[config.mk]
export PLATFORM = ihp-sg13g2
export DESIGN_NAME = arbiter4_rr
export DESIGN_NICKNAME = d
export VERILOG_FILES = /design/src/rtl/arbiter4_rr.sv
export SDC_FILE = /design/constraint.sdc
export NUM_CORES = 1
export LEC_CHECK = 0
export BUFFER_PORTS_ARGS = -buffer_cell sg13g2_buf_2
export CAP_MARGIN = 20
export CELL_PAD_IN_SITES_DETAIL_PLACEMENT = 1
export CELL_PAD_IN_SITES_GLOBAL_PLACEMENT = 2
export CORE_UTILIZATION = 30
export DETAILED_ROUTE_END_ITERATION = 8
export GPL_TIMING_DRIVEN = 0
export PLACE_DENSITY_LB_ADDON = 0.1
export SLEW_MARGIN = 20
export SYNTH_ARGS = -nofsm -noshare
export SYNTH_HDL_FRONTEND = slang
export SYNTH_SLANG_ARGS = --single-unit
[constraint.sdc]
create_clock -name clk -period 2.3 [get_ports clk]
set_input_delay 0.115 -clock clk [delete_from_list [all_inputs] [get_ports clk]]
set_output_delay 0.115 -clock clk [all_outputs]
set_load 0.01 [all_outputs]
[src/rtl/arbiter4_rr.sv]
// Four-requester round-robin arbiter with registered one-hot grant.
// A hold limit forces rotation once another requester is waiting.
module arbiter4_rr #(
  parameter int unsigned HOLD_MAX = 4
) (
  input  logic       clk,
  input  logic       reset,
  input  logic [3:0] req,
  output logic [3:0] gnt,
  output logic       gnt_valid,
  output logic [1:0] gnt_id
);

  typedef enum logic [2:0] {
    IDLE = 3'd0,
    G0   = 3'd1,
    G1   = 3'd2,
    G2   = 3'd3,
    G3   = 3'd4
  } state_e;

  localparam logic [7:0] HLIM = 8'(HOLD_MAX - 1);

  state_e     state_q, state_d;
  logic [1:0] last_q, last_d;
  logic [7:0] cnt_q, cnt_d;
  logic [3:0] gnt_q, gnt_d;
  logic       vld_q, vld_d;
  logic [1:0] id_q, id_d;

  logic       busy;
  logic [1:0] own;
  logic [3:0] others;

  // First requester at p+1, p+2, p+3, p+4 (mod 4).
  function automatic logic [1:0] search(
    input logic [1:0] p,
    input logic [3:0] r
  );
    logic [1:0] idx;
    logic [1:0] win;
    win = p;
    for (int k = 4; k >= 1; k--) begin
      idx = p + 2'(k);
      if (r[idx]) win = idx;
    end
    return win;
  endfunction

  function automatic state_e enc(input logic [1:0] w);
    return state_e'(3'(w) + 3'd1);
  endfunction

  always_comb begin
    busy = 1'b1;
    own  = 2'd0;
    unique case (state_q)
      G0:      own = 2'd0;
      G1:      own = 2'd1;
      G2:      own = 2'd2;
      G3:      own = 2'd3;
      default: busy = 1'b0;
    endcase
  end

  assign others = req & ~(4'b0001 << own);

  always_comb begin
    state_d = state_q;
    last_d  = last_q;
    cnt_d   = cnt_q;
    if (!busy) begin
      if (|req) begin
        state_d = enc(search(last_q, req));
        last_d  = search(last_q, req);
        cnt_d   = 8'd0;
      end
    end else if (!req[own]) begin
      last_d  = own;
      cnt_d   = 8'd0;
      state_d = (|others) ? enc(search(own, req)) : IDLE;
    end else if (cnt_q < HLIM) begin
      cnt_d = cnt_q + 8'd1;
    end else if (|others) begin
      // Limit reached with a contender waiting: hand over.
      state_d = enc(search(own, req));
      last_d  = own;
      cnt_d   = 8'd0;
    end
  end

  always_comb begin
    gnt_d = 4'b0000;
    vld_d = 1'b0;
    id_d  = 2'd0;
    unique case (state_d)
      G0: begin gnt_d = 4'b0001; vld_d = 1'b1; id_d = 2'd0; end
      G1: begin gnt_d = 4'b0010; vld_d = 1'b1; id_d = 2'd1; end
      G2: begin gnt_d = 4'b0100; vld_d = 1'b1; id_d = 2'd2; end
      G3: begin gnt_d = 4'b1000; vld_d = 1'b1; id_d = 2'd3; end
      default: ;
    endcase
  end

  always_ff @(posedge clk) begin
    if (reset) begin
      state_q <= IDLE;
      last_q  <= 2'd3;
      cnt_q   <= 8'd0;
      gnt_q   <= 4'b0000;
      vld_q   <= 1'b0;
      id_q    <= 2'd0;
    end else begin
      state_q <= state_d;
      last_q  <= last_d;
      cnt_q   <= cnt_d;
      gnt_q   <= gnt_d;
      vld_q   <= vld_d;
      id_q    <= id_d;
    end
  end

  assign gnt       = gnt_q;
  assign gnt_valid = vld_q;
  assign gnt_id    = id_q;

endmodule

[ihp-sg13g2_excerpts/config.mk]
# Some lines of ihp-sg13g2/config.mk
# The design's config.mk overrides what is set with ?=.
export DONT_USE_CELLS += \
sg13g2_lgcp_1 \
sg13g2_sighold \
sg13g2_slgcp_1 \
sg13g2_dfrbp_2
export MIN_ROUTING_LAYER    ?= Metal2
export MAX_ROUTING_LAYER    ?= Metal5
[ihp-sg13g2_excerpts/tech.lef]
# Some lines of ihp-sg13g2/lef/sg13g2_tech.lef
LAYER Metal2
  TYPE ROUTING ;
  DIRECTION VERTICAL ;
  PITCH 0.48 ;
  WIDTH 0.20 ;
END Metal2
LAYER Metal3
  TYPE ROUTING ;
  DIRECTION HORIZONTAL ;
  PITCH 0.42 ;
  WIDTH 0.20 ;
END Metal3
LAYER Metal4
  TYPE ROUTING ;
  DIRECTION VERTICAL ;
  PITCH 0.48 ;
  WIDTH 0.20 ;
END Metal4
LAYER Metal5
  TYPE ROUTING ;
  DIRECTION HORIZONTAL ;
  PITCH 0.42 ;
  WIDTH 0.20 ;
END Metal5
# Some lines of ihp-sg13g2/lef/sg13g2_stdcell.lef
SITE CoreSite
  CLASS CORE ;
  SIZE 0.48 BY 3.78 ;
END CoreSite
[ihp-sg13g2_excerpts/setRC.tcl]
# Some lines of ihp-sg13g2/setRC.tcl
# Resistance in kohm and capacitance in pF, per um of wire. Final timing uses extracted values instead.
set_layer_rc -layer Metal2 -resistance 2.53519E-03 -capacitance 1.69121E-04
set_layer_rc -layer Metal3 -resistance 1.54329E-03 -capacitance 1.82832E-04
set_layer_rc -layer Metal4 -resistance 6.31424E-04 -capacitance 1.66454E-04
set_layer_rc -layer Metal5 -resistance 6.84051E-04 -capacitance 8.57431E-05
set_wire_rc -signal -resistance 2.07259E-03 -capacitance 1.73072E-04
set_wire_rc -clock -resistance 2.48603E-03 -capacitance 1.44812E-04
[ihp-sg13g2_excerpts/cells.lib]
/* An excerpt, not the whole library; the values are those that the flow read. Cells: for some kinds
   of gate, the type with the most instances after synthesis of run 1. It also covers part of the
   worst setup path after layout of run 1. Some of that path's arcs have their delay table, in full.
   Of an arc's conditions, only those that set its delay on the path are kept. Further tables are
   examples, with their first few index points only. Everything else is left out. */
/* ihp-sg13g2/lib/sg13g2_stdcell_typ_1p20V_25C.lib */
library (sg13g2_stdcell_typ_1p20V_25C) {
  delay_model : table_lookup;
  capacitive_load_unit (1,pf);
  leakage_power_unit : "1pW";
  time_unit : "1ns";
  voltage_unit : "1V";
  nom_temperature : 25;
  nom_voltage : 1.2;
  operating_conditions (sg13g2_stdcell_typ_1p20V_25C) {
    process : 1;
    temperature : 25;
    voltage : 1.2;
  }
  power_lut_template (POWER_7x7ds1) {
    variable_1 : input_transition_time;
    variable_2 : total_output_net_capacitance;
  }
  lu_table_template (TIMING_DELAY_7x7ds1) {
    variable_1 : input_net_transition;
    variable_2 : total_output_net_capacitance;
  }
  power_lut_template (passive_POWER_7x1ds1) {
    variable_1 : input_transition_time;
  }
  cell (sg13g2_a21oi_1) {
    area : 9.072;
    cell_leakage_power : 114.477;
    pin (Y) {
      direction : "output";
      function : "!((A1*A2)+B1)";
      internal_power () {
        related_pin : "B1";
        rise_power (POWER_7x7ds1) {
          index_1 ("0.0186, 0.0966, 0.174");
          index_2 ("0.001, 0.0234");
          values ( \
            "0.00220478, 0.00264468", \
            "0.00214634, 0.00240001", \
            "0.00229774, 0.00232475" \
          );
        }
      }
    }
    pin (A1) {
      direction : "input";
      capacitance : 0.00301392;
      rise_capacitance : 0.00298592;
      fall_capacitance : 0.00304192;
    }
    pin (A2) {
      direction : "input";
      capacitance : 0.00304949;
      rise_capacitance : 0.00309582;
      fall_capacitance : 0.00300316;
    }
    pin (B1) {
      direction : "input";
      capacitance : 0.00287829;
      rise_capacitance : 0.0029488;
      fall_capacitance : 0.00280779;
    }
  }
  cell (sg13g2_a221oi_1) {
    area : 14.5152;
    pin (Y) {
      direction : "output";
      function : "!((A1*A2)+(B1*B2)+C1)";
      timing () {
        related_pin : "B1";
        timing_sense : negative_unate;
        timing_type : combinational;
        when : "(A1 * !A2 * B2 * !C1)";
        cell_rise (TIMING_DELAY_7x7ds1) {
          index_1 ("0.0186, 0.0966, 0.174, 0.3294, 0.6408, 1.263, 2.5074");
          index_2 ("0.001, 0.0234, 0.039, 0.0648, 0.108, 0.18, 0.3");
          values ( \
            "0.0954356, 0.296232, 0.433787, 0.660945, 1.04095, 1.67418, 2.72955", \
            "0.122105, 0.32595, 0.464102, 0.691878, 1.0722, 1.70558, 2.76193", \
            "0.141586, 0.351917, 0.490416, 0.718543, 1.0994, 1.73289, 2.78956", \
            "0.169938, 0.40228, 0.54362, 0.772564, 1.15366, 1.78748, 2.84372", \
            "0.207464, 0.48954, 0.64349, 0.881386, 1.26593, 1.90095, 2.95675", \
            "0.254606, 0.618826, 0.801697, 1.06937, 1.4767, 2.12261, 3.17955", \
            "0.323366, 0.80188, 1.03714, 1.36095, 1.83484, 2.5348, 3.6255" \
          );
        }
      }
    }
    pin (A1) {
      direction : "input";
      capacitance : 0.00296655;
      rise_capacitance : 0.00294125;
      fall_capacitance : 0.00299185;
    }
    pin (A2) {
      direction : "input";
      capacitance : 0.00300247;
      rise_capacitance : 0.00305076;
      fall_capacitance : 0.00295419;
    }
    pin (B1) {
      direction : "input";
      capacitance : 0.00292453;
      rise_capacitance : 0.00291621;
      fall_capacitance : 0.00293285;
    }
    pin (B2) {
      direction : "input";
      capacitance : 0.00302059;
      rise_capacitance : 0.00308525;
      fall_capacitance : 0.00295594;
    }
    pin (C1) {
      direction : "input";
      capacitance : 0.0028559;
      rise_capacitance : 0.00293337;
      fall_capacitance : 0.00277843;
    }
  }
  cell (sg13g2_dfrbpq_1) {
    area : 48.9888;
    cell_leakage_power : 510.516;
    pin (Q) {
      direction : "output";
      function : "IQ";
    }
    pin (CLK) {
      direction : "input";
      capacitance : 0.00276968;
      rise_capacitance : 0.00296935;
      fall_capacitance : 0.00253673;
      internal_power () {
        rise_power (passive_POWER_7x1ds1) {
          index_1 ("0.0186, 0.0966");
          values ( \
            "0.0110468, 0.0106605" \
          );
        }
      }
    }
    pin (D) {
      direction : "input";
      capacitance : 0.00141962;
      rise_capacitance : 0.00140953;
      fall_capacitance : 0.00142972;
    }
    pin (RESET_B) {
      direction : "input";
      capacitance : 0.00508666;
      rise_capacitance : 0.00509659;
      fall_capacitance : 0.00507838;
    }
    ff (IQ,IQN) {
      clear : "RESET_B'";
      clocked_on : "CLK";
      next_state : "D";
    }
  }
  cell (sg13g2_nand2_1) {
    area : 7.2576;
    cell_leakage_power : 81.2456;
    pin (Y) {
      direction : "output";
      function : "!(A*B)";
    }
    pin (A) {
      direction : "input";
      capacitance : 0.00288593;
      rise_capacitance : 0.00292764;
      fall_capacitance : 0.00284422;
    }
    pin (B) {
      direction : "input";
      capacitance : 0.00297812;
      rise_capacitance : 0.00309603;
      fall_capacitance : 0.0028602;
    }
  }
  cell (sg13g2_nor2_1) {
    area : 7.2576;
    cell_leakage_power : 82.9235;
    pin (Y) {
      direction : "output";
      function : "!(A+B)";
    }
    pin (A) {
      direction : "input";
      capacitance : 0.00304068;
      rise_capacitance : 0.00301218;
      fall_capacitance : 0.00306918;
    }
    pin (B) {
      direction : "input";
      capacitance : 0.00291906;
      rise_capacitance : 0.00299277;
      fall_capacitance : 0.00284534;
    }
  }
  cell (sg13g2_nor2b_1) {
    area : 9.072;
    pin (Y) {
      direction : "output";
      function : "!(A+!B_N)";
      timing () {
        related_pin : "B_N";
        timing_sense : positive_unate;
        timing_type : combinational;
        cell_rise (TIMING_DELAY_7x7ds1) {
          index_1 ("0.0186, 0.0966, 0.174, 0.3294, 0.6408, 1.263, 2.5074");
          index_2 ("0.001, 0.0234, 0.039, 0.0648, 0.108, 0.18, 0.3");
          values ( \
            "0.0718906, 0.203199, 0.292994, 0.441362, 0.689935, 1.10338, 1.79305", \
            "0.105429, 0.236985, 0.327056, 0.475574, 0.724119, 1.13847, 1.82787", \
            "0.126989, 0.258726, 0.348764, 0.49739, 0.746092, 1.15988, 1.85035", \
            "0.15766, 0.290193, 0.380441, 0.529099, 0.777586, 1.19165, 1.88131", \
            "0.199678, 0.335331, 0.425212, 0.574097, 0.822785, 1.23694, 1.92687", \
            "0.257633, 0.399417, 0.489182, 0.638048, 0.887326, 1.3009, 1.99071", \
            "0.33249, 0.488753, 0.578974, 0.728364, 0.977157, 1.39116, 2.08124" \
          );
        }
      }
    }
    pin (A) {
      direction : "input";
      capacitance : 0.00292348;
      rise_capacitance : 0.00299738;
      fall_capacitance : 0.00284958;
    }
    pin (B_N) {
      direction : "input";
      capacitance : 0.00226593;
      rise_capacitance : 0.00229613;
      fall_capacitance : 0.00223574;
    }
  }
  cell (sg13g2_o21ai_1) {
    area : 9.072;
    cell_leakage_power : 126.64;
    pin (Y) {
      direction : "output";
      function : "!((A1+A2)*B1)";
    }
    pin (A1) {
      direction : "input";
      capacitance : 0.00337155;
      rise_capacitance : 0.00346418;
      fall_capacitance : 0.00327892;
    }
    pin (A2) {
      direction : "input";
      capacitance : 0.0033406;
      rise_capacitance : 0.00352754;
      fall_capacitance : 0.00315366;
    }
    pin (B1) {
      direction : "input";
      capacitance : 0.00320963;
      rise_capacitance : 0.00329962;
      fall_capacitance : 0.00311964;
    }
  }
}
### The excerpt's cells in the synthesized netlist of run 1

Instances and area:

| cell type | number | area (µm²) |
|---|---|---|
| a21oi_1 | 18 | 163.3 |
| o21ai_1 | 17 | 154.2 |
| nor2_1 | 17 | 123.4 |
| dfrbpq_1 | 14 | 685.8 |
| nand2_1 | 12 | 87.1 |
| a221oi_1 | 8 | 116.1 |
| nor2b_1 | 8 | 72.6 |
| types not in the excerpt (25) | 87 | 1032.3 |
| total | 181 | 2434.8 |

### Cell delays on the worst setup path of the routed design of run 1

With extracted wires. A load is pins plus wire; the timer also models wire resistance, so a delay can differ from the table's value at that load.

| launch | value |
|---|---|
| path type | flip-flop to flip-flop |
| clock arrival at the launching flip-flop | 0.1714 ns |

Arc by arc:

| cell type | pins | edges | input wire delay (ns) | input transition (ns) | fanout | output load (pF) | cell delay (ns) | arrival at the output (ns) |
|---|---|---|---|---|---|---|---|---|
| dfrbpq_1 | CLK -> Q | rise -> rise | 0.0000 | 0.0471 | 1 | 0.0104 | 0.1973 | 0.3687 |
| buf_8 | A -> X | rise -> rise | 0.0001 | 0.0514 | 2 | 0.0111 | 0.0757 | 0.4445 |
| buf_1 | A -> X | rise -> rise | 0.0001 | 0.0207 | 8 | 0.0430 | 0.1705 | 0.6151 |
| buf_8 | A -> X | rise -> rise | 0.0005 | 0.1803 | 3 | 0.0119 | 0.1242 | 0.7398 |
| buf_1 | A -> X | rise -> rise | 0.0000 | 0.0275 | 8 | 0.0502 | 0.1936 | 0.9334 |
| nor2b_1 | B_N -> Y | rise -> rise | 0.0003 | 0.2090 | 2 | 0.0106 | 0.1904 | 1.1242 |
| a21oi_1 | B1 -> Y | rise -> fall | 0.0000 | 0.1169 | 2 | 0.0103 | 0.0814 | 1.2056 |
| nand2b_1 | A_N -> Y | fall -> fall | 0.0001 | 0.0993 | 2 | 0.0063 | 0.1184 | 1.3242 |
| a22oi_1 | A2 -> Y | fall -> rise | 0.0000 | 0.0666 | 4 | 0.0192 | 0.1877 | 1.5119 |
| nand3_1 | A -> Y | rise -> fall | 0.0003 | 0.2016 | 3 | 0.0114 | 0.1699 | 1.6820 |
| mux2_1 | A1 -> X | fall -> fall | 0.0000 | 0.1424 | 2 | 0.0124 | 0.1819 | 1.8639 |
| a221oi_1 | B1 -> Y | fall -> rise | 0.0002 | 0.0636 | 2 | 0.0077 | 0.1715 | 2.0356 |
| nand3b_1 | A_N -> Y | rise -> rise | 0.0001 | 0.1624 | 1 | 0.0020 | 0.1094 | 2.1452 |

| at the end point | value |
|---|---|
| arrival | 2.1452 ns |
| required time | 2.3538 ns |
| slack | 0.2087 ns |

==> reports/qor.csv, run 1 <==
stage,metric,value,unit
sta,fanout_violations,0,
floorplanning,io_pins,13,
layout,antenna_cells,0,
clocking,cts_buffer_depth,2,
floorplanning,well_tap_count,0,
synth,avgSynthCellArea,13.5,µm²
critical_path,crit_chain,"buf_8, buf_1, buf_8, buf_1, nor2b_1, a21oi_1, nand2b_1, a22oi_1, nand3_1, mux2_1, a221oi_1, nand3b_1",
critical_path,critPathArrivalTime,2.15,ns
global_route,grt_pass1_wl,9.20,mm
pwr,power_density,561,nW/µm²
clocking,clock_latency,0.18,ns
layout,final_nets,224,
drt,first_pass_iters,4,
clocking,cts_tree,built,
drt,first_iter_violations,86,
layout,multi_input_area,1520,µm²
clocking,clkTransAtPathRegs,0.05,ns
drt,finalWirelength,5.69,mm
placement,gp_congestion,0.443,
sta,tightestPinTransition,0.355,ns
synth,ys_ff_latch,14,
synth,synth_cell_types,32,
critical_path,end_kind,flip-flop,
floorplanning,die_h,125,µm
critical_path,slowest_stage,dfrbpq_1,
floorplanning,dieWidth,125,µm
layout,area_growth,12.1,%
layout,seq_area,686,µm²
synth,syn_area,2430,µm²
synth,seq_area_frac_synth,28.2,%
critical_path,cpPeakStageDelay,0.20,ns
pwr,leakagePower,307,nW
placement,dp_hpwl,4.66,mm
global_route,gr-usage-all-layers,5.20,%
layout,drive_gt1_share,13.9,%
floorplanning,die_area,15600,µm²
clocking,cts_buffers,3,
sta,finalClockSkew,0.00420,ns
clocking,postCtsSetupRepairBufs,0,
sta,fin_setup_tns,0,ns
layout,fillCellCount,604,
layout,final_cell_mix,"a21oi_1 (18), o21ai_1 (17), nor2_1 (17)",
drt,remaining_drc_errors,0,
sta,setup_viol,0,
critical_path,critPathBufInv,4,
pwr,peakVddDrop,2.75,mV
drt,via_per_inst,6.13,
layout,final_common_cell,a21oi_1,
clocking,holdBufCountCts,0,
critical_path,cp.required,2.35,ns
critical_path,path_delay_family,simple AND/OR/NAND/NOR gates,
run_status,outcome,"complete, no violations",
floorplanning,initial_utilization,31.2,%
critical_path,path_max_fanout,8,
sta,timing.slew.headroom,85.8,%
sta,min_period_over_period,90.9,%
clocking,ctsResizeCount,0,
synth,synthCells,181,
placement,portBuffers,10,
clocking,cts_sinks,14,
global_route,gr-total-overflow,0,
sta,hold_ws,0.124,ns
critical_path,start_kind,flip-flop,
clocking,root_buffer,buf_4,
sta,fmax,478,MHz
floorplanning,coreArea,7800,µm²
sta,drv_slew,0,
global_route,grt_max_degree,9,
critical_path,path_class,flip-flop to flip-flop,
sta,min_period,2.09,ns
global_route,antenna_found_initial,0,
run,drv_cap,0,
floorplanning,rows,23,
drt,vias,1323,
synth,ys_warn_count,1,
hold_path,hold_path.class,input pin to flip-flop,
clocking,cts_max_level,1,
drt,wl_per_cell,26.4,µm
drt,antenna_left,0,
sta,hold_violations,0,
sta,rsz0062_at_grt,no,
global_route,grt_pass1_vias,1440,
## power breakdown
group | switching (W) | internal (W)
sequential | 0.0000349 | 0.000446
combinational | 0.000517 | 0.000436
clock | 0.0000502 | 0.0000482
## final cells by class
class / instances / share of cell area [%]
Buffer: 10 / 6.58
Inverter: 8 / 1.66
Sequential cell: 14 / 25.1
Multi-Input combinational cell: 148 / 55.6
Clock buffer: 3 / 1.60
Timing Repair Buffer: 19 / 5.72
Tie cell: 14 / 3.72
## kinds of logic (layout without fill, tap and decap cells)
kind of cell	Yosys count	in the layout	synth area share (%)
and+or+nand+nor	83	83	31.0
buffers and inverters	18	40	9.24
AOI/OAI and AO/OA	54	54	23.4
xor gates and xnor gates	3	3	1.79
muxes	8	8	6.11
DFF	14	14	28.2
other	1	14	0.298
## path summary, 6_finish.rpt
| path | start | endpoint | slack [ns] | cells after the start |
|---|---|---|---|---|
| max reg2reg | state_q[1]$_SDFF_PP0_ | gnt_id[1]$_SDFF_PP0_ | 0.21 | 12 |
| min | reset | cnt_q[1]$_SDFFE_PP0P_ | 0.12 | 2 |
| min reg2reg | cnt_q[0]$_SDFFE_PP0P_ | cnt_q[0]$_SDFFE_PP0P_ | 0.34 | 2 |
| max | state_q[1]$_SDFF_PP0_ | gnt_id[1]$_SDFF_PP0_ | 0.21 | 12 |
## sequential cells by signal, indices dropped and copies added (netlist names)
name and count:
gnt 4, state_q 3, cnt_q 2, gnt_id 2
last_q 2, gnt_valid 1
## routing by layer
layer	track usage, %	share of wire, %	vias up	routed length (µm)
Metal5	0	0	-	0
Metal4	0	1.7	0	97
Metal3	7.47	41	17	2320
Metal2	14.2	58	599	3280
Metal1	-	-	707	-
## stage by stage
step | instance area [µm²] | setup WS (ns) | instances | utilization, % | power [W]
floorplan | 2530 | 0.751 | 194 | - | 0.00121
global placement | 2620 | 0.513 | 204 | 33.6 | 0.00142
detailed placement | 2690 | 0.209 | 213 | 34.4 | 0.00144
CTS | 2730 | 0.178 | 216 | 35.0 | 0.00155
global route | 2730 | 0.0142 | 216 | 35.0 | 0.00166
finish | 2730 | 0.209 | 216 | 35.0 | 0.00153
## worst reg2reg max path, stage by stage, from the launching register on
cell and delay (ns):
dfrbpq_1 0.20, buf_8 0.08, buf_1 0.17, buf_8 0.12, buf_1 0.19, nor2b_1 0.19, a21oi_1 0.08, nand2b_1 0.12
a22oi_1 0.19, nand3_1 0.17, mux2_1 0.18, a221oi_1 0.17, nand3b_1 0.11
## synth_stat cells, drive strengths merged
library cell	count	share of area, %
nand3	4	1.5
xor2	1	0.60
nor2	18	5.5
and2	8	3.0
o21ai	17	6.3
or2	5	1.9
a21o	9	4.7
and3	3	1.6
mux2	8	6.1
inv	8	1.9
xnor2	2	1.2
or3	1	0.52
and4	1	0.67
nand3b	5	2.6
dfrbpq	14	28
nor3	8	3.3
nand2	12	3.6
nand4	2	0.89
a22oi	2	0.89
nand2b	8	3.0
a21oi	18	6.7
buf	10	7.4
nor2b	8	3.0
a221oi	8	4.8
tiehi	1	0.30
(Power assumes the default switching activity.)
==> run 2: changes to the inputs <==
Settings changed: PLACE_DENSITY set to 0.76, PLACE_DENSITY_LB_ADDON 0.1 to unset.
==> run 2 against run 1 <==
Utilization did not move. Critical path depth did not move. Clock power rose by 1%. Register-to-register slack improved by 0.06 ns. Die area did not move. Design area did not move. Maximum frequency rose by 2.7%. Final cell count did not move. Flip-flop and latch count did not move. Clock skew fell by 0.00060 ns.
==> reports/qor.csv, run 2 (synthesis gave the netlist of run 1 again) <==
stage,metric,value,unit
critical_path,crit_chain,"buf_8, buf_1, buf_8, buf_1, nor2b_1, a21oi_1, nand2b_1, a22oi_1, nand3_1, mux2_1, a221oi_1, nand3b_1",
critical_path,path_delay_family,simple AND/OR/NAND/NOR gates,
sta,min_period,2.04,ns
sta,setup_viol,0,
drt,finalWirelength,5.43,mm
drt,first_pass_iters,4,
drt,antenna_left,0,
sta,tightestPinTransition,0.323,ns
global_route,gr-total-overflow,0,
floorplanning,dieWidth,125,µm
critical_path,critPathBufInv,4,
floorplanning,io_pins,13,
critical_path,critPathArrivalTime,2.09,ns
critical_path,end_kind,flip-flop,
sta,hold_ws,0.128,ns
global_route,grt_max_degree,9,
floorplanning,die_h,125,µm
pwr,fin_total_pwr,0.00153,W
clocking,cts_max_level,1,
global_route,antenna_found_initial,0,
layout,utilization,35.0,%
floorplanning,die_area,15600,µm²
hold_path,hold_path.class,input pin to flip-flop,
global_route,grt_busiest_layer,Metal2,
sta,timing.slew.headroom,87.1,%
layout,fillCellCount,607,
sta,setup_ws,0.264,ns
placement,portBuffers,10,
run,drv_cap,0,
critical_path,cpPeakStageDelay,0.19,ns
pwr,peakVddDrop,4.38,mV
layout,area_growth,12.1,%
clocking,cts_buffer_depth,2,
global_route,grt_pass1_wl,8.95,mm
layout,final_cell_mix,"a21oi_1 (18), o21ai_1 (17), nor2_1 (17)",
sta,finalClockSkew,0.00360,ns
clocking,root_buffer,buf_4,
critical_path,slowest_stage,dfrbpq_1,
layout,final_common_cell,a21oi_1,
drt,wl_per_cell,25.1,µm
layout,drive_gt1_share,13.9,%
pwr,power_density,560,nW/µm²
clocking,ctsResizeCount,0,
pwr,leakagePower,306,nW
floorplanning,well_tap_count,0,
clocking,cts_sinks,14,
clocking,cts_buffers,3,
layout,antenna_cells,0,
floorplanning,rows,23,
clocking,cts_tree,built,
sta,rsz0062_at_grt,no,
global_route,gr-usage-metal4,0,%
placement,dp_hpwl,4.43,mm
floorplanning,initial_utilization,31.2,%
sta,min_period_over_period,88.5,%
global_route,gr-usage-all-layers,5.02,%
clocking,clock_latency,0.18,ns
clocking,postCtsSetupRepairBufs,0,
critical_path,start_kind,flip-flop,
critical_path,cp.required,2.36,ns
critical_path,path_class,flip-flop to flip-flop,
drt,vias,1337,
placement,pre_cts_ws,0.278,ns
run_status,outcome,"complete, no violations",
global_route,use_metal3,7.47,%
sta,fanout_violations,0,
placement,gp_congestion,0.466,
sta,hold_violations,0,
clocking,holdBufCountCts,0,
drt,via_per_inst,6.19,
layout,largest_reg_flops,4,
drt,first_iter_violations,87,
global_route,grt_pass1_vias,1459,
sta,drv_slew,0,
floorplanning,coreArea,7800,µm²
sta,fmax,491,MHz
drt,remaining_drc_errors,0,
layout,final_nets,224,
global_route,grtUsagemetal2,13.4,%
sta,fin_setup_tns,0,ns
critical_path,path_max_fanout,8,
clocking,clkTransAtPathRegs,0.05,ns
## run 2: cell counts in the layout (fill, tap and decap cells not counted)
No cell type changed its count.
## run 2: routing by layer
layer / wire length [µm] / vias to the layer above
Metal1: - / 706
Metal2: 2990 / 620
Metal3: 2360 / 11
Metal4: 81 / 0
Metal5: 0 / -
## run 2: worst register-to-register path: stages (launching register included)
cell      delay [ns]
dfrbpq_1        0.19
buf_8           0.07
buf_1           0.17
buf_8           0.12
buf_1           0.19
nor2b_1         0.19
a21oi_1         0.08
nand2b_1        0.12
a22oi_1         0.18
nand3_1         0.16
mux2_1          0.17
a221oi_1        0.16
nand3b_1        0.11
## run 2: cell type report
cell class,count,area (µm²),area share [%]
tie cells,14,102,3.72
repair buffers,19,156,5.72
clock buffers,3,43.5,1.60
plain buffers,10,180,6.58
flip-flops and latches,14,686,25.1
multi-input cells,148,1520,55.6
inverters,8,45.4,1.66
## run 2: path summary, 6_finish.rpt
kind / end / depth (start not counted) / slack, ns / start
min reg2reg: cnt_q[0]$_SDFFE_PP0P_ / 2 / 0.32 / cnt_q[0]$_SDFFE_PP0P_
max reg2reg: gnt_id[1]$_SDFF_PP0_ / 12 / 0.26 / state_q[1]$_SDFF_PP0_
max: gnt_id[1]$_SDFF_PP0_ / 12 / 0.26 / state_q[1]$_SDFF_PP0_
min: cnt_q[1]$_SDFFE_PP0P_ / 2 / 0.13 / reset
## run 2: through the flow
stage / instances / instance area (µm²)
4_1_cts: 216 / 2730
3_3_place_gp: 204 / 2620
5_1_grt: 216 / 2730
3_5_place_dp: 213 / 2690
2_1_floorplan: 194 / 2530
6_report: 216 / 2730
## run 2: report_power, final
group	internal, W	total [W]	switching (W)
clock	0.0000482	0.0000999	0.0000514
sequential	0.000446	0.000478	0.0000319
combinational	0.000436	0.000950	0.000514
==> run 3: changes to the inputs <==
Settings changed: ABC_CLOCK_PERIOD_IN_PS set to 2300, CORE_UTILIZATION 30 to 40, PLACE_DENSITY 0.76 to 0.94.
==> run 3 against run 2 <==
First-iteration DRC count grew 32%. Via count rose by 3.0%. Design area is 0.27% higher. Maximum frequency shrank 3.1%. Highest routed layer unchanged. Non-clock buffer count rose by 1. Largest power group unchanged.
==> reports/qor.csv, run 3 (synthesis gave the netlist of run 1 again) <==
stage,metric,value,unit
run_status,outcome,"complete, no violations",
sta,hold_violations,0,
layout,largest_reg_flops,4,
floorplanning,initial_utilization,41.4,%
drt,wl_per_cell,26.0,µm
sta,setup_viol,0,
global_route,grt_pass1_wl,9.09,mm
drt,antenna_left,0,
floorplanning,rows,20,
layout,drive_gt1_share,13.8,%
floorplanning,die_area,12800,µm²
drt,vias,1377,
sta,hold_ws,0.136,ns
layout,final_cell_mix,"a21oi_1 (18), o21ai_1 (17), nor2_1 (17)",
global_route,gr-usage-all-layers,6.27,%
placement,pre_cts_ws,0.221,ns
critical_path,critPathBufInv,4,
placement,dp_hpwl,4.61,mm
drt,first_pass_iters,4,
critical_path,rr_worst_depth,12,
global_route,grt_pass1_vias,1415,
run,drv_cap,0,
critical_path,cpPeakStageDelay,0.21,ns
hold_path,hold_path.class,input pin to flip-flop,
sta,min_period_over_period,91.4,%
layout,antenna_cells,0,
clocking,cts_max_level,1,
critical_path,start_kind,flip-flop,
layout,final_nets,225,
global_route,antenna_found_initial,0,
hold_path,min_path_cells,2,
hold_path,min_to,state_q[0]$_SDFF_PP0_,
drt,finalWirelength,5.64,mm
critical_path,cp.required,2.36,ns
clocking,cts_buffers,3,
drt,via_per_inst,6.35,
floorplanning,coreArea,5880,µm²
pwr,leakagePower,183,nW
clocking,clkTransAtPathRegs,0.06,ns
critical_path,path_delay_family,buffers and inverters,
placement,gp_congestion,0.473,
sta,fmax,476,MHz
floorplanning,die_h,113,µm
sta,finalClockSkew,0.00877,ns
floorplanning,well_tap_count,0,
sta,tightestPinTransition,0.335,ns
critical_path,path_class,flip-flop to flip-flop,
placement,portBuffers,10,
sta,setup_ws,0.199,ns
pwr,power_density,570,nW/µm²
drt,remaining_drc_errors,0,
layout,final_common_cell,a21oi_1,
floorplanning,dieWidth,113,µm
clocking,root_buffer,buf_4,
clocking,cts_tree,built,
pwr,fin_total_pwr,0.00156,W
critical_path,r2r_start,state_q[1]$_SDFF_PP0_,
sta,drv_slew,0,
layout,fillCellCount,457,
sta,timing.slew.headroom,86.7,%
critical_path,critPathArrivalTime,2.17,ns
critical_path,r2r-end,gnt_id[1]$_SDFF_PP0_,
sta,rsz0062_at_grt,no,
sta,min_period,2.10,ns
global_route,gr-total-overflow,0,
critical_path,end_kind,flip-flop,
sta,fin_setup_tns,0,ns
clocking,ctsResizeCount,0,
floorplanning,io_pins,13,
global_route,grt_max_degree,9,
clocking,cts_buffer_depth,2,
pwr,peakVddDrop,3.49,mV
sta,fanout_violations,0,
layout,area_growth,12.4,%
drt,first_iter_violations,115,
critical_path,slowest_stage,dfrbpq_1,
critical_path,path_max_fanout,8,
critical_path,crit_chain,"buf_8, buf_1, buf_8, buf_1, nor2b_1, a21oi_1, nand2b_1, a22oi_1, nand3_1, mux2_1, a221oi_1, nand3b_1",
critical_path,rrSetupSlack,0.20,ns
clocking,holdBufCountCts,0,
placement,place_inst,213,
layout,final_cell_count_no_fill,217,
hold_path,hp-start,reset,
clocking,clock_latency,0.18,ns
clocking,cts_sinks,14,
==> run 3: cell count changes in the layout (fill, tap and decap cells not counted), sizes merged <==
cell | before | now
buf | 32 | 33
==> run 3: final cells by class <==
type,count,area [µm²],area share (%)
Timing Repair Buffer,20,163,5.97
Buffer,10,180,6.56
Multi-Input combinational cell,148,1520,55.4
Tie cell,14,102,3.71
Clock buffer,3,43.5,1.59
Sequential cell,14,686,25.1
Inverter,8,45.4,1.66
==> run 3: repair_timing <==
| item | 4_1_cts | 5_1_grt |
|---|---|---|
| setup buffers | 0 | 1 |
| setup endpoints to repair | 0 | 1 |
| endpoints found under the hold margin | 0 | 0 |
==> run 3: stage by stage <==
step / util [%] / area [µm²]
after floorplan: - / 2530
after global placement: 44.6 / 2620
after detailed placement: 45.7 / 2690
after CTS: 46.4 / 2730
after global routing: 46.5 / 2740
final: 46.5 / 2740
==> run 3: layer usage <==
layer | wire (µm) | track usage [%]
Metal5 | 0 | 0
Metal4 | 149 | 0
Metal3 | 2200 | 8.46
Metal2 | 3290 | 17.8
==> run 3: worst reg2reg max path, delay by kind of cell (launching register included) <==
family                 cells  stage delay [ns]
AO/OA/AOI/OAI              3             0.44
buffers and inverters      4             0.58
flip-flops                 1             0.21
multiplexers               1             0.17
AND/OR/NAND/NOR            4             0.58
==> run 3: worst max path at each step <==
| stage | start | to | cells after the start |
|---|---|---|---|
| after global placement | state_q[2]$_SDFF_PP0_ | gnt[0]$_SDFF_PP0_ | 10 |
| after global routing | state_q[1]$_SDFF_PP0_ | gnt_id[1]$_SDFF_PP0_ | 12 |
| after floorplan | state_q[2]$_SDFF_PP0_ | gnt[0]$_SDFF_PP0_ | 10 |
| final | state_q[1]$_SDFF_PP0_ | gnt_id[1]$_SDFF_PP0_ | 12 |
| after CTS | state_q[1]$_SDFF_PP0_ | gnt_id[1]$_SDFF_PP0_ | 12 |
| after detailed placement | state_q[1]$_SDFF_PP0_ | gnt_id[1]$_SDFF_PP0_ | 12 |
==> run 3: power by group <==
part | switching [W] | internal (W)
Combinational | 0.000536 | 0.000439
Clock | 0.0000551 | 0.0000483
Sequential | 0.0000363 | 0.000445
